`src/rtl/io_bus_arbiter.sv`:
```
// Round-robin two-requester arbiter/sequencer for the shared IO device bus.
// One transaction in flight; loads return data to the owner with a one-cycle rvalid pulse.
module io_bus_arbiter #(
  parameter int unsigned ADDR_W = 32,
  parameter int unsigned DATA_W = 32,
  parameter int unsigned RD_LAT = 1
) (
  input  logic              clk,
  input  logic              rst_n,
  input  logic              req0_valid,
  output logic              req0_ready,
  input  logic [ADDR_W-1:0] req0_addr,
  input  logic [DATA_W-1:0] req0_wdata,
  input  logic [2:0]        req0_funct3,
  input  logic              req0_we,
  input  logic [3:0]        req0_cs,
  output logic              req0_rvalid,
  output logic [DATA_W-1:0] req0_rdata,
  input  logic              req1_valid,
  output logic              req1_ready,
  input  logic [ADDR_W-1:0] req1_addr,
  input  logic [DATA_W-1:0] req1_wdata,
  input  logic [2:0]        req1_funct3,
  input  logic              req1_we,
  input  logic [3:0]        req1_cs,
  output logic              req1_rvalid,
  output logic [DATA_W-1:0] req1_rdata,
  output logic [3:0]        bus_cs,
  output logic [ADDR_W-1:0] bus_addr,
  output logic [DATA_W-1:0] bus_wdata,
  output logic [2:0]        bus_funct3,
  output logic              bus_we,
  input  logic [DATA_W-1:0] bus_rdata,
  output logic              busy,
  output logic              last_grant
);

  typedef enum logic [1:0] {IDLE, ISSUE, RESP} state_t;

  // RD_LAT is limited to 0..3, so a 2-bit cycle counter suffices.
  localparam logic [1:0] LAST_CNT = 2'(RD_LAT);

  state_t            state, state_nxt;
  logic [1:0]        cnt;
  logic              owner;
  logic              sel;
  logic              handshake;
  logic              capture;
  logic [ADDR_W-1:0] lat_addr;
  logic [DATA_W-1:0] lat_wdata;
  logic [2:0]        lat_funct3;
  logic              lat_we;
  logic [3:0]        lat_cs;

  always_comb begin
    sel = 1'b0;
    if (req0_valid && req1_valid) sel = ~last_grant;
    else if (req1_valid)          sel = 1'b1;
  end

  assign req0_ready = (state == IDLE) && req0_valid && !sel;
  assign req1_ready = (state == IDLE) && req1_valid && sel;
  assign handshake  = req0_ready || req1_ready;
  assign capture    = (state == ISSUE) && !lat_we && (cnt == LAST_CNT);

  always_ff @(posedge clk or negedge rst_n) begin
    if (!rst_n) state <= IDLE;
    else        state <= state_nxt;
  end

  always_comb begin
    state_nxt = state;
    case (state)
      IDLE:    if (handshake) state_nxt = ISSUE;
      ISSUE: begin
        if (lat_we)                 state_nxt = IDLE;
        else if (cnt == LAST_CNT)   state_nxt = RESP;
      end
      RESP:    state_nxt = IDLE;
      default: state_nxt = IDLE;
    endcase
  end

  always_ff @(posedge clk or negedge rst_n) begin
    if (!rst_n) begin
      last_grant <= 1'b1;
      owner      <= 1'b0;
      cnt        <= '0;
      lat_addr   <= '0;
      lat_wdata  <= '0;
      lat_funct3 <= '0;
      lat_we     <= 1'b0;
      lat_cs     <= '0;
      req0_rdata <= '0;
      req1_rdata <= '0;
    end else begin
      if (handshake) begin
        lat_addr   <= sel ? req1_addr   : req0_addr;
        lat_wdata  <= sel ? req1_wdata  : req0_wdata;
        lat_funct3 <= sel ? req1_funct3 : req0_funct3;
        lat_we     <= sel ? req1_we     : req0_we;
        lat_cs     <= sel ? req1_cs     : req0_cs;
        owner      <= sel;
        last_grant <= sel;
        cnt        <= '0;
      end else if (state == ISSUE) begin
        cnt <= cnt + 2'd1;
      end
      if (capture && !owner) req0_rdata <= bus_rdata;
      if (capture && owner)  req1_rdata <= bus_rdata;
    end
  end

  assign busy        = (state != IDLE);
  assign bus_cs      = (state == ISSUE) ? lat_cs : '0;
  assign bus_we      = (state == ISSUE) && lat_we;
  assign bus_addr    = lat_addr;
  assign bus_wdata   = lat_wdata;
  assign bus_funct3  = lat_funct3;
  assign req0_rvalid = (state == RESP) && !owner;
  assign req1_rvalid = (state == RESP) && owner;

endmodule

```
`config.mk`:
```
export PLATFORM = asap7
export DESIGN_NAME = io_bus_arbiter
export DESIGN_NICKNAME = d
export VERILOG_FILES = /design/src/rtl/io_bus_arbiter.sv
export SDC_FILE = /design/constraint.sdc
export NUM_CORES = 1
export LEC_CHECK = 0
export ABC_AREA = 0
export CELL_PAD_IN_SITES_DETAIL_PLACEMENT = 1
export CELL_PAD_IN_SITES_GLOBAL_PLACEMENT = 2
export CORE_MARGIN = 1.5
export CORE_UTILIZATION = 42
export CORNER = TC
export DETAILED_ROUTE_END_ITERATION = 10
export DONT_BUFFER_PORTS = 1
export GPL_ROUTABILITY_DRIVEN = 0
export MAX_ROUTING_LAYER = M5
export PLACE_DENSITY_LB_ADDON = 0.1
export SLEW_MARGIN = 40
export SYNTH_ARGS = -nofsm -noshare
export SYNTH_HDL_FRONTEND = slang
export SYNTH_SLANG_ARGS = --single-unit
```
`constraint.sdc`:
```
# times in ps, capacitances in fF
create_clock -name clk -period 450 [get_ports clk]
set_input_delay 45 -clock clk [delete_from_list [all_inputs] [get_ports clk]]
set_output_delay 45 -clock clk [all_outputs]
set_load 1 [all_outputs]
```
# [After elaboration in Yosys (flattened, before gate mapping)]
# Index checks and enable logic that the tools add are counted.
[word_totals] elab_cells=52 inputBits=180 regBits=142 output_inout_bits=142
[op_classes] bitwise=1 reduce_logical=20 muxes=14 n_eq_ne=5 addsub=1
[ops] operator="32-bit two-way mux" count=2
[ops] operator="1-bit logical AND" count=12
[ops] operator="2-bit two-way mux" count=5
[ops] operator="4-bit two-way mux" count=2
[ops] operator="2-bit by 1-bit == test with 1-bit output (second input constant)" count=2
[ops] operator="2-bit one-hot mux with 2 select lines" count=1
[ops] operator="2-bit nonzero test" count=2
[ops] operator="1-bit zero test" count=3
[ops] operator="1-bit two-way mux" count=3
[ops] operator="3-bit two-way mux" count=1
[ops] operator="3-bit by 2-bit inequality test with 1-bit output (second input constant)" count=1
[ops] operator="2-bit by 1-bit adder with 2-bit output (second input constant)" count=1
[ops] operator="2-bit == test (second input constant)" count=1
[ops] operator="2-bit zero test" count=1
[ops] operator="2-bit inequality test (second input constant)" count=1
[ops] operator="2-bit AND reduction" count=1
[ops] operator="1-bit logical OR" count=1
[ops] operator="1-bit NOT" count=1

# [Longest topological paths before layout]
# Gate-level depths: netlist of the first run.
[logic_depth] depth_word=7 depth_mapped=8 ltp_nobuf=5

# [Worst setup path before layout of the first run]
# No wires, ideal clock.
[synth_path] path_type="reg2reg" from="register state[0]" to="register req1_rdata[0]" n_path_buf=1 path_stages_with_launch=6 t_arrival_ps=244.0 path_slack_ps=187.3 setup_ps=18.8 cell_sequence="DFFASRHQNx1 > OR5x2 > INVx5 > AND2x4 > BUFx6f > OA21x2"
[synth_between] elab_chain_len=4
[synth_lines] item="start: declaration" line="43" source="state_t state, state_nxt;"
[synth_lines] item="start signal: assignment" line="68" source="else state <= state_nxt;"
[synth_lines] item="2-bit by 1-bit == test with 1-bit output" line="64" source="assign capture = (state == ISSUE) && !lat_we && (cnt == LAST_CNT);"
[synth_lines] item="1-bit logical AND (2 in a row)" line="64"
[synth_lines] item="1-bit logical AND" line="110" source="if (capture && owner) req1_rdata <= bus_rdata;"
[synth_lines] item="end signal: assignment" line="110"
[synth_lines] item="end: declaration" line="27" source="output logic [DATA_W-1:0] req1_rdata,"
# Every way passes these cells.
# A chain may end at the register's enable or synchronous reset.

# [Worst setup path in the final report of the first run]
[layout_path] from="register owner" to="output port req0_rvalid"
[layout_between] elab_chain_len=2
[layout_lines] item="start: declaration" line="45" source="logic owner;"
[layout_lines] item="start signal: assignment" line="103" source="owner <= sel;"
[layout_lines] item="1-bit zero test" line="120" source="assign req0_rvalid = (state == RESP) && !owner;"
[layout_lines] item="1-bit logical AND" line="120"
[layout_lines] item="end: declaration" line="17" source="output logic req0_rvalid,"
# Every way passes these cells.

==> results by group, run 1 <==
Die
  • Die Width: 18.66 µm
  • Total core area: 240.2 µm²
  • I/O pins: 322
  • Die area: 348.0 µm²
  • Row count: 57
  • Die height: 18.66 µm
  • Initial Util: 42.86%

Critical path
  • Critical R2R Capture: bus_addr[1]
  • Worst flop-to-flop path startpoint: last_grant
  • Crit path buf inv count: 1
  • Crit end category: primary output
  • Worst r2r path cells: 7
  • Setup crit start kind: register
  • Crit path cell chain: BUFx6f > AND3x1
  • CP Max Fanout: 50
  • CP arrival: 310 ps
  • Slowest CP cell: DFFASRHQNx1
  • Crit-path max cell delay: 120 ps
  • Worst Path Required: 405 ps
  • Crit-path leading delay family: flip-flops
  • Worst setup path class: reg2out
  • Reg2reg setup slack: 103 ps

Routing
  • M2 Routed Length: 973 µm
  • Final ANT Viol Nets: 0
  • DR pass1 iterations: 4
  • M3 wire length: 1407 µm
  • Avg WL per Cell: 2.572 µm
  • DR WL M4: 462 µm
  • Uppermost layer routed: M5
  • Initial drt markers: 139
  • Via density: 6.810
  • Vias: 8220
  • Drc violations: 0
  • Final WL: 3104 µm

Power and ir drop
  • Leakage: 91.48 nW
  • PwrDens: 15120 mW/mm²
  • Peak supply drop: 4868 µV

Synth
  • Largest family of logic cells by synthesized area: compound AO/OA/AOI/OAI gates
  • Mapped Avg Cell Area: 0.1450 µm²
  • Distinct cell type count after synthesis: 26
  • Synthesized area: 102.9 µm²
  • XOR/XNOR Fraction of Synth Area: 0.1558%
  • Seq/Total Area, Yosys: 52.29%
  • Synthesized flop and latch total: 142
  • Simple-gate share of the synthesized area: 13.47%
  • Post-synthesis adder-cell area fraction: 0%
  • Post-Syn Instances: 710
  • Syn. warnings: 1
  • Post-synthesis compound-gate area fraction: 23.34%

STA
  • Max Freq: 2818 MHz
  • Relative slew margins: 51.59%
  • RSZ-0062 raised after global routing: false
  • Tmin final: 354.8 ps
  • Final period utilization: 78.85%
  • # setup viols final: 0
  • Hold Vio Cnt, Final: 0
  • Final Slew Violations: 0
  • Worst-margin pin slew: 154.9 ps
  • TNS Setup: 0 ps
  • Worst Skew: 5.340 ps

Placement
  • Placed Cells: 921
  • # port buffers: 0
  • Placement Cell Area: 109.2 µm²
  • DP Wirelength: 2080 µm

Clock tree
  • H-tree depth: 4
  • Num CTS Buffers: 17
  • Post-CTS Setup Repair Bufs: 0
  • CTS sink cnt: 142
  • Skew-Pair Late Insertion Delay: 84 ps
  • Longest Clk Path Bufs: 2
  • Clock-pin slew on the worst setup and hold paths: 17 ps
  • Number of hold buffers added after cts: 192
  • CTS tree: done
  • CTS root buffer: BUFx4

Final layout
  • Final core occ: 55.81%
  • Ant diodes: 0
  • Share of cells above drive strength 1: 44.74%
  • Area Overhead vs Synth: 30.21%
  • Final nets: 1260
  • Post-route non-filler standard cell count: 1207
  • Finished Cell Area: 134.0 µm²

Hold path
  • Hold depth: 4
  • Hold path start: req0_cs[2]
  • Hold path endpoint: lat_cs[2]
  • HP Class: in2reg

Global route
  • Grt ovf: 0
  • Number of global-route vias before repair: 7785
  • GRT Total Usage: 13.22%
  • Largest net degree at the start of global routing: 143
  • Global-route wire length before repair: 4398 µm

Flow run
  • Max Cap Viol: 0

Run status
  • Status: finished clean
## layout make-up
class / count / area [µm²]
fillers: 1760 / 106.1
flip-flops and latches: 142 / 53.83
clock inverters: 13 / 1.925
clock buffers: 19 / 3.616
inverters: 141 / 6.255
tie cells: 142 / 6.211
well taps: 114 / 3.324
repair buffers: 263 / 20.81
multi-input cells: 373 / 38.08
## layer usage
layer / up-vias / track usage, %
M1: 2909 / -
M2: 4425 / 19.96
M3: 695 / 18.94
M4: 191 / 6.098
M5: 0 / 5.446
M6: 0 / -
M7: - / -
## flip-flops by register name (all words and copies together), names as in the netlist
name        cells
lat_we          1
bus_wdata      32
owner           1
last_grant      1
cnt             2
bus_addr       32
req1_rdata     32
req0_rdata     32
bus_funct3      3
state           2
lat_cs          4
## cells in the mapped netlist
library cell / number / share of area [%]
DFFASRHQNx1: 142 / 52
INVx1: 139 / 5.9
AO21x1: 91 / 7.7
AND2x2: 70 / 5.9
OA22x2: 68 / 9.6
BUFx2: 39 / 2.8
AND3x1: 38 / 3.2
OA21x2: 33 / 3.3
OR3x1: 33 / 2.8
AO21x2: 13 / 1.3
BUFx6f: 11 / 1.6
NAND2x1: 6 / 0.51
NOR2x1: 5 / 0.42
AOI21x1: 4 / 0.45
AOI22x1: 4 / 0.57
BUFx4f: 2 / 0.23
NAND2x2: 2 / 0.28
OAI22x1: 2 / 0.28
AND2x4: 1 / 0.14
BUFx3: 1 / 0.085
INVx3: 1 / 0.071
INVx5: 1 / 0.099
OA211x2: 1 / 0.11
OR5x2: 1 / 0.13
TIEHIx1: 1 / 0.042
XNOR2x2: 1 / 0.16
## cell usage in the layout, fill, tap and decap left out, types with 2 or more instances in the layout
master | Yosys | routed
INVx6 | 0 | 2
BUFx3 | 1 | 2
BUFx24 | 0 | 2
DFFASRHQNx1 | 142 | 142
TIEHIx1 | 1 | 142
BUFx8 | 0 | 2
OA22x2 | 68 | 68
BUFx6f | 11 | 4
BUFx10 | 0 | 17
INVx5 | 1 | 5
INVx1 | 139 | 139
AOI22x1 | 4 | 4
INVx3 | 1 | 5
AND2x2 | 70 | 70
OA21x2 | 33 | 33
OAI22x1 | 2 | 2
NOR2x1 | 5 | 5
CKINVDCx5p33 | 0 | 2
AO21x2 | 13 | 15
NAND2x2 | 2 | 2
NAND2x1 | 6 | 6
AO21x1 | 91 | 89
AND3x1 | 38 | 38
BUFx2 | 39 | 252
OR3x1 | 33 | 33
AOI21x1 | 4 | 4
## how the worst max path moves through the flow
stage	start	end	slack, ps	cells past startpoint
6_report	owner	req0_rvalid	95	2
5_1_grt	owner	req0_rvalid	78	2
4_1_cts	owner	req0_rvalid	86	2
3_5_place_dp	state[1]	req0_rdata[11]	132	5
3_3_place_gp	state[1]	bus_wdata[29]	124	2
2_1_floorplan	state[0]	req1_rdata[0]	187	5
## report_power, final
group	switching (mW)	total [mW]	internal, mW	leakage (nW)
clock network	0.168	0.349	0.182	6.92
registers	0.0738	0.738	0.664	25.5
logic	0.469	0.940	0.471	59.1
total	0.711	2.03	1.32	91.5
## through the flow
step	total power, mW	hold WS [ps]	setup WS [ps]
CTS	1.996	-18.54	86.30
global placement	1.483	27.97	124.2
floorplan	1.416	18.33	187.3
detailed placement	1.509	27.74	132.2
finish	2.027	5.040	95.16
global route	2.104	0.03957	78.13
## worst reg2reg max path: stages, from the launching register on
cell         delay (ps)
DFFASRHQNx1          71
INVx1                24
AO21x2               60
BUFx6f               56
AND2x2               60
BUFx2                18
OA22x2               21
BUFx2                17
## kinds of logic after synthesis
group | Yosys count
compound gates | 216
buf+inv | 194
simple gates | 156
flops | 142
xor+xnor | 1
other cells | 1
Note: power is estimated with default switching activity, not from simulation.
==> run 2, diff against run 1 <==
--- a/config.mk
+++ b/config.mk
@@ -9,7 +9,7 @@
 export CELL_PAD_IN_SITES_DETAIL_PLACEMENT = 1
 export CELL_PAD_IN_SITES_GLOBAL_PLACEMENT = 2
 export CORE_MARGIN = 1.5
-export CORE_UTILIZATION = 42
+export CORE_UTILIZATION = 36
 export CORNER = TC
 export DETAILED_ROUTE_END_ITERATION = 10
 export DONT_BUFFER_PORTS = 1
==> constraint.sdc (replaced) <==
# times in ps, capacitances in fF
create_clock -name clk -period 320 [get_ports clk]
set_input_delay 32 -clock clk [delete_from_list [all_inputs] [get_ports clk]]
set_output_delay 32 -clock clk [all_outputs]
set_load 1 [all_outputs]
==> results by group, run 2 (synthesis gave the netlist of run 1 again) <==
STA
  • Tmin final: 310.7 ps
  • Hold Vio Cnt, Final: 0
  • Worst-margin pin slew: 156.0 ps
  • Max Freq: 3218 MHz
  • Worst Skew: 5.049 ps
  • Final period utilization: 97.10%
  • Worst Setup Slack, final: 9.283 ps
  • TNS Setup: 0 ps
  • Relative slew margins: 51.26%
  • Final Slew Violations: 0
  • # setup viols final: 0

Routing
  • Avg WL per Cell: 2.440 µm
  • Initial drt markers: 158
  • Final ANT Viol Nets: 0
  • Vias: 8978
  • Via density: 6.422
  • DR pass1 iterations: 4
  • Final WL: 3411 µm
  • Drc violations: 0

Clock tree
  • Num CTS Buffers: 17
  • Clock-pin slew on the worst setup and hold paths: 16 ps
  • H-tree depth: 4
  • CTS sink cnt: 142
  • Skew-Pair Late Insertion Delay: 84 ps
  • CTS root buffer: BUFx4
  • Longest Clk Path Bufs: 2
  • CTS tree: done

Die
  • Die height: 19.91 µm
  • Row count: 62
  • Initial Util: 36.50%
  • Total core area: 282.0 µm²
  • Die Width: 19.91 µm
  • I/O pins: 322
  • Die area: 396.4 µm²

Run status
  • Status: finished clean

Critical path
  • Crit-path max cell delay: 68 ps
  • CP arrival: 376 ps
  • Crit end category: register
  • CP Max Fanout: 21
  • Crit path cell chain: INVx3 > OR5x2 > INVx5 > BUFx3 > AND3x1 > BUFx2 > AO21x2 > BUFx2
  • Top cell by count, worst path: BUFx2
  • Slowest CP cell: DFFASRHQNx1
  • Crit-path leading delay family: buffers and inverters
  • Worst setup path class: reg2reg
  • Crit path buf inv count: 5
  • Setup crit start kind: register
  • Worst Path Required: 385 ps

Global route
  • Number of global-route vias before repair: 7696
  • Global-route wire length before repair: 4433 µm
  • Largest net degree at the start of global routing: 120
  • GRT Total Usage: 11.84%
  • Grt ovf: 0

Hold path
  • HP Class: in2reg

Power and ir drop
  • Internal: 1.932 mW
  • Logic pwr share: 49.0%
  • Clock share of power: 16.6%
  • Leakage: 104.2 nW
  • Total power: 2.973 mW
  • Peak supply drop: 5128 µV
  • Switching share of power: 35.02%
  • PwrDens: 20230 mW/mm²
  • Switch Pwr: 1.041 mW
  • Seq pwr share: 34.4%

Final layout
  • Most frequent standard cell in the layout excluding fill and tap cells: BUFx2
  • Area Overhead vs Synth: 42.74%
  • Share of cells above drive strength 1: 52.59%
  • Most frequent cells in the layout: BUFx2, DFFASRHQNx1, TIEHIx1
  • Final nets: 1441
  • Fill cells: 2071
  • Finished Cell Area: 147.0 µm²
  • Ant diodes: 0

Flow run
  • Max Cap Viol: 0

Placement
  • Placement Cell Area: 109.5 µm²
  • # port buffers: 0
  • DP Wirelength: 2155 µm
  • Dpl ws: 45.24 ps
-- run 2: cell type report --
type	count	area, µm²	share of cell area (%)
Multi-Input combinational cell	373	38.08	25.92
Clock buffer	19	3.616	2.461
Tap cell	124	3.616	2.461
Tie cell	142	6.211	4.227
Timing Repair Buffer	444	33.59	22.86
Inverter	141	6.255	4.256
Clock inverter	13	1.750	1.191
Sequential cell	142	53.83	36.63
-- run 2: final timing paths --
kind	startpoint	to	cells past startpoint	slack [ps]
worst max-delay path	state[1]	req0_rdata[30]	8	9
worst min-delay path	req0_valid	owner	4	7
worst max register to register	state[1]	req0_rdata[30]	8	9
worst min register to register	cnt[1]	state[0]	2	71
max in group asynchronous	rst_n	last_grant	6	188
min in group asynchronous	rst_n	req0_rdata[6]	5	12
-- run 2: worst min-delay path, delay by kind of cell --
family / cells / cell delay (ps)
AO/OA/AOI/OAI: 1 / 9
AND/OR/NAND/NOR: 1 / 26
buffers and inverters: 2 / 37
-- run 2: metrics by stage --
step	hold slack (ps)	cells	utilization (%)
2_1_floorplan	5.332	851	-
3_3_place_gp	14.68	936	38.81
3_5_place_dp	13.66	936	38.81
4_1_cts	-30.91	1164	45.82
5_1_grt	2.041	1398	52.10
6_report	6.954	1398	52.10
-- run 2: power groups by stage --
| stage | clock network, mW | logic [mW] | registers [mW] |
|---|---|---|---|
| 3_5_place_dp | 0 | 1.09 | 1.04 |
| 2_1_floorplan | 0 | 0.964 | 1.03 |
| 4_1_cts | 0.499 | 1.29 | 1.02 |
| 3_3_place_gp | 0 | 1.08 | 1.03 |
| 5_1_grt | 0.518 | 1.54 | 1.04 |
| 6_report | 0.492 | 1.46 | 1.02 |
-- run 2: repair_timing --
item                                    in CTS  in global routing
endpoints found under the setup margin       1                  1
setup buffers                                0                  1
hold buffers                               196                231
endpoints found under the hold margin      280                129
-- run 2: per-layer routing --
metal / GRT usage [%] / routed length [µm] / up-vias
M1: - / - / 3271
M2: 17.49 / 1128 / 4802
M3: 17.33 / 1598 / 708
M4: 5.763 / 437 / 197
M5: 4.471 / 247 / 0
M6: - / 0 / 0
M7: - / 0 / -
==> run 3, diff against run 2 <==
--- a/config.mk
+++ b/config.mk
@@ -9,13 +9,14 @@
 export CELL_PAD_IN_SITES_DETAIL_PLACEMENT = 1
 export CELL_PAD_IN_SITES_GLOBAL_PLACEMENT = 2
 export CORE_MARGIN = 1.5
-export CORE_UTILIZATION = 36
+export CORE_UTILIZATION = 42
 export CORNER = TC
 export DETAILED_ROUTE_END_ITERATION = 10
 export DONT_BUFFER_PORTS = 1
 export GPL_ROUTABILITY_DRIVEN = 0
 export MAX_ROUTING_LAYER = M5
 export PLACE_DENSITY_LB_ADDON = 0.1
+export RECOVER_POWER = 100
 export SLEW_MARGIN = 40
 export SYNTH_ARGS = -nofsm -noshare
 export SYNTH_HDL_FRONTEND = slang
==> constraint.sdc (replaced) <==
# times in ps, capacitances in fF
create_clock -name clk -period 360 [get_ports clk]
set_input_delay 36 -clock clk [delete_from_list [all_inputs] [get_ports clk]]
set_output_delay 36 -clock clk [all_outputs]
set_load 1 [all_outputs]
==> results by group, run 3 (synthesis gave the netlist of run 1 again) <==
Run status
  • Status: finished clean

Clock tree
  • Num CTS Buffers: 17
  • Clock-pin slew on the worst setup and hold paths: 16 ps
  • Post-CTS Setup Repair Bufs: 0
  • CTS sink cnt: 142
  • Longest Clk Path Bufs: 2
  • CTS root buffer: BUFx4
  • CTS tree: done
  • Skew-Pair Late Insertion Delay: 83 ps
  • H-tree depth: 4

Global route
  • Global-route wire length before repair: 4369 µm
  • Grt ovf: 0
  • GRT Total Usage: 13.12%
  • Number of global-route vias before repair: 7576
  • Largest net degree at the start of global routing: 136

Power and ir drop
  • PwrDens: 18070 mW/mm²
  • Leakage: 99.81 nW
  • Peak supply drop: 5638 µV

STA
  • Relative slew margins: 13.07%
  • Worst-margin pin slew: 278.2 ps
  • # setup viols final: 0
  • Worst Setup Slack, final: 23.41 ps
  • RSZ-0062 raised after global routing: false
  • Hold Vio Cnt, Final: 0
  • Final hold slack: 4.561 ps
  • Worst Skew: 5.170 ps
  • Tmin final: 336.6 ps
  • Final Slew Violations: 0
  • Max Freq: 2971 MHz
  • TNS Setup: 0 ps
  • Final period utilization: 93.50%

Final layout
  • Storage cell area: 53.83 µm²
  • Final nets: 1407
  • Most frequent cells in the layout: BUFx2, DFFASRHQNx1, TIEHIx1
  • Post-route non-filler standard cell count: 1354
  • Area Overhead vs Synth: 39.13%
  • Footprint of the multi-input gates: 38.08 µm²
  • Most frequent standard cell in the layout excluding fill and tap cells: BUFx2
  • Share of cells above drive strength 1: 51.29%
  • Ant diodes: 0
  • Fill cells: 1869
  • Finished Cell Area: 143.2 µm²

Placement
  • Placement Cell Area: 108.8 µm²
  • Dpl ws: 55.87 ps
  • DP Wirelength: 2078 µm
  • # port buffers: 0
  • Placed Cells: 922

Die
  • Die Width: 18.66 µm
  • Row count: 57
  • I/O pins: 322
  • Die area: 348.0 µm²
  • Total core area: 240.2 µm²
  • Die height: 18.66 µm
  • Initial Util: 42.86%

Routing
  • Final WL: 3502 µm
  • M3 wire length: 1676 µm
  • Initial drt markers: 194
  • Vias: 9117
  • DR WL M4: 478 µm
  • M2 Routed Length: 1094 µm
  • Via density: 6.733
  • Avg WL per Cell: 2.586 µm
  • DR pass1 iterations: 4
  • Uppermost layer routed: M5
  • Drc violations: 0
  • Final ANT Viol Nets: 0

Critical path
  • CP Max Fanout: 24
  • CP arrival: 405 ps
  • Worst setup path class: reg2reg
  • Crit end category: register
  • Worst Path Required: 428 ps
  • Setup crit start kind: register

Hold path
  • HP Class: in2reg

Flow run
  • Max Cap Viol: 0
## run 3: report_power, final
| part | total, mW | internal [mW] | switching, mW | leakage (nW) |
|---|---|---|---|---|
| Combinational | 1.23 | 0.607 | 0.627 | 67.4 |
| Sequential | 0.919 | 0.830 | 0.0884 | 25.5 |
| Clock | 0.436 | 0.227 | 0.209 | 6.96 |
| Total | 2.59 | 1.66 | 0.924 | 99.8 |
## run 3: path summary, 6_finish.rpt
| path | from | endpoint | slack (ps) | cells after the start |
|---|---|---|---|---|
| worst max-delay path | state[1] | lat_cs[2] | 23 | 8 |
| worst min-delay path | req0_valid | owner | 5 | 3 |
| worst max register to register | state[1] | lat_cs[2] | 23 | 8 |
| worst min register to register | last_grant | last_grant | 63 | 1 |
| max in group asynchronous | rst_n | last_grant | 87 | 6 |
| min in group asynchronous | rst_n | bus_wdata[19] | 31 | 5 |
## run 3: stage by stage
stage | power (mW) | util [%]
3_5_place_dp | 1.874 | 45.28
3_3_place_gp | 1.857 | 45.28
2_1_floorplan | 1.770 | -
6_report | 2.588 | 59.64
5_1_grt | 2.673 | 59.64
4_1_cts | 2.449 | 53.38
## run 3: layer usage
layer	vias to the layer above	global-route usage [%]
M3	745	18.50
M2	4955	20.31
M5	0	5.168
M6	0	-
M1	3203	-
M7	-	-
M4	214	6.109
## run 3: layout make-up
type,instances,area share [%]
Clock inverter,13,1.211
Tie cell,142,4.336
Timing Repair Buffer,410,21.07
Tap cell,114,2.321
Sequential cell,142,37.58
Inverter,141,4.367
Multi-Input combinational cell,373,26.59
Clock buffer,19,2.524
## run 3: worst max-delay path, cell delays in order, from the launching register on
cell,delay (ps)
DFFASRHQNx1,69
BUFx2,38
NAND2x2,29
AO21x2,28
BUFx2,62
AOI21x1,24
BUFx2,26
AOI22x1,15
BUFx2,25
## run 3: timing repair
item                                   CTS  global route
hold buffers                           192           206
setup endpoints to repair                0             0
endpoints found under the hold margin  280           131
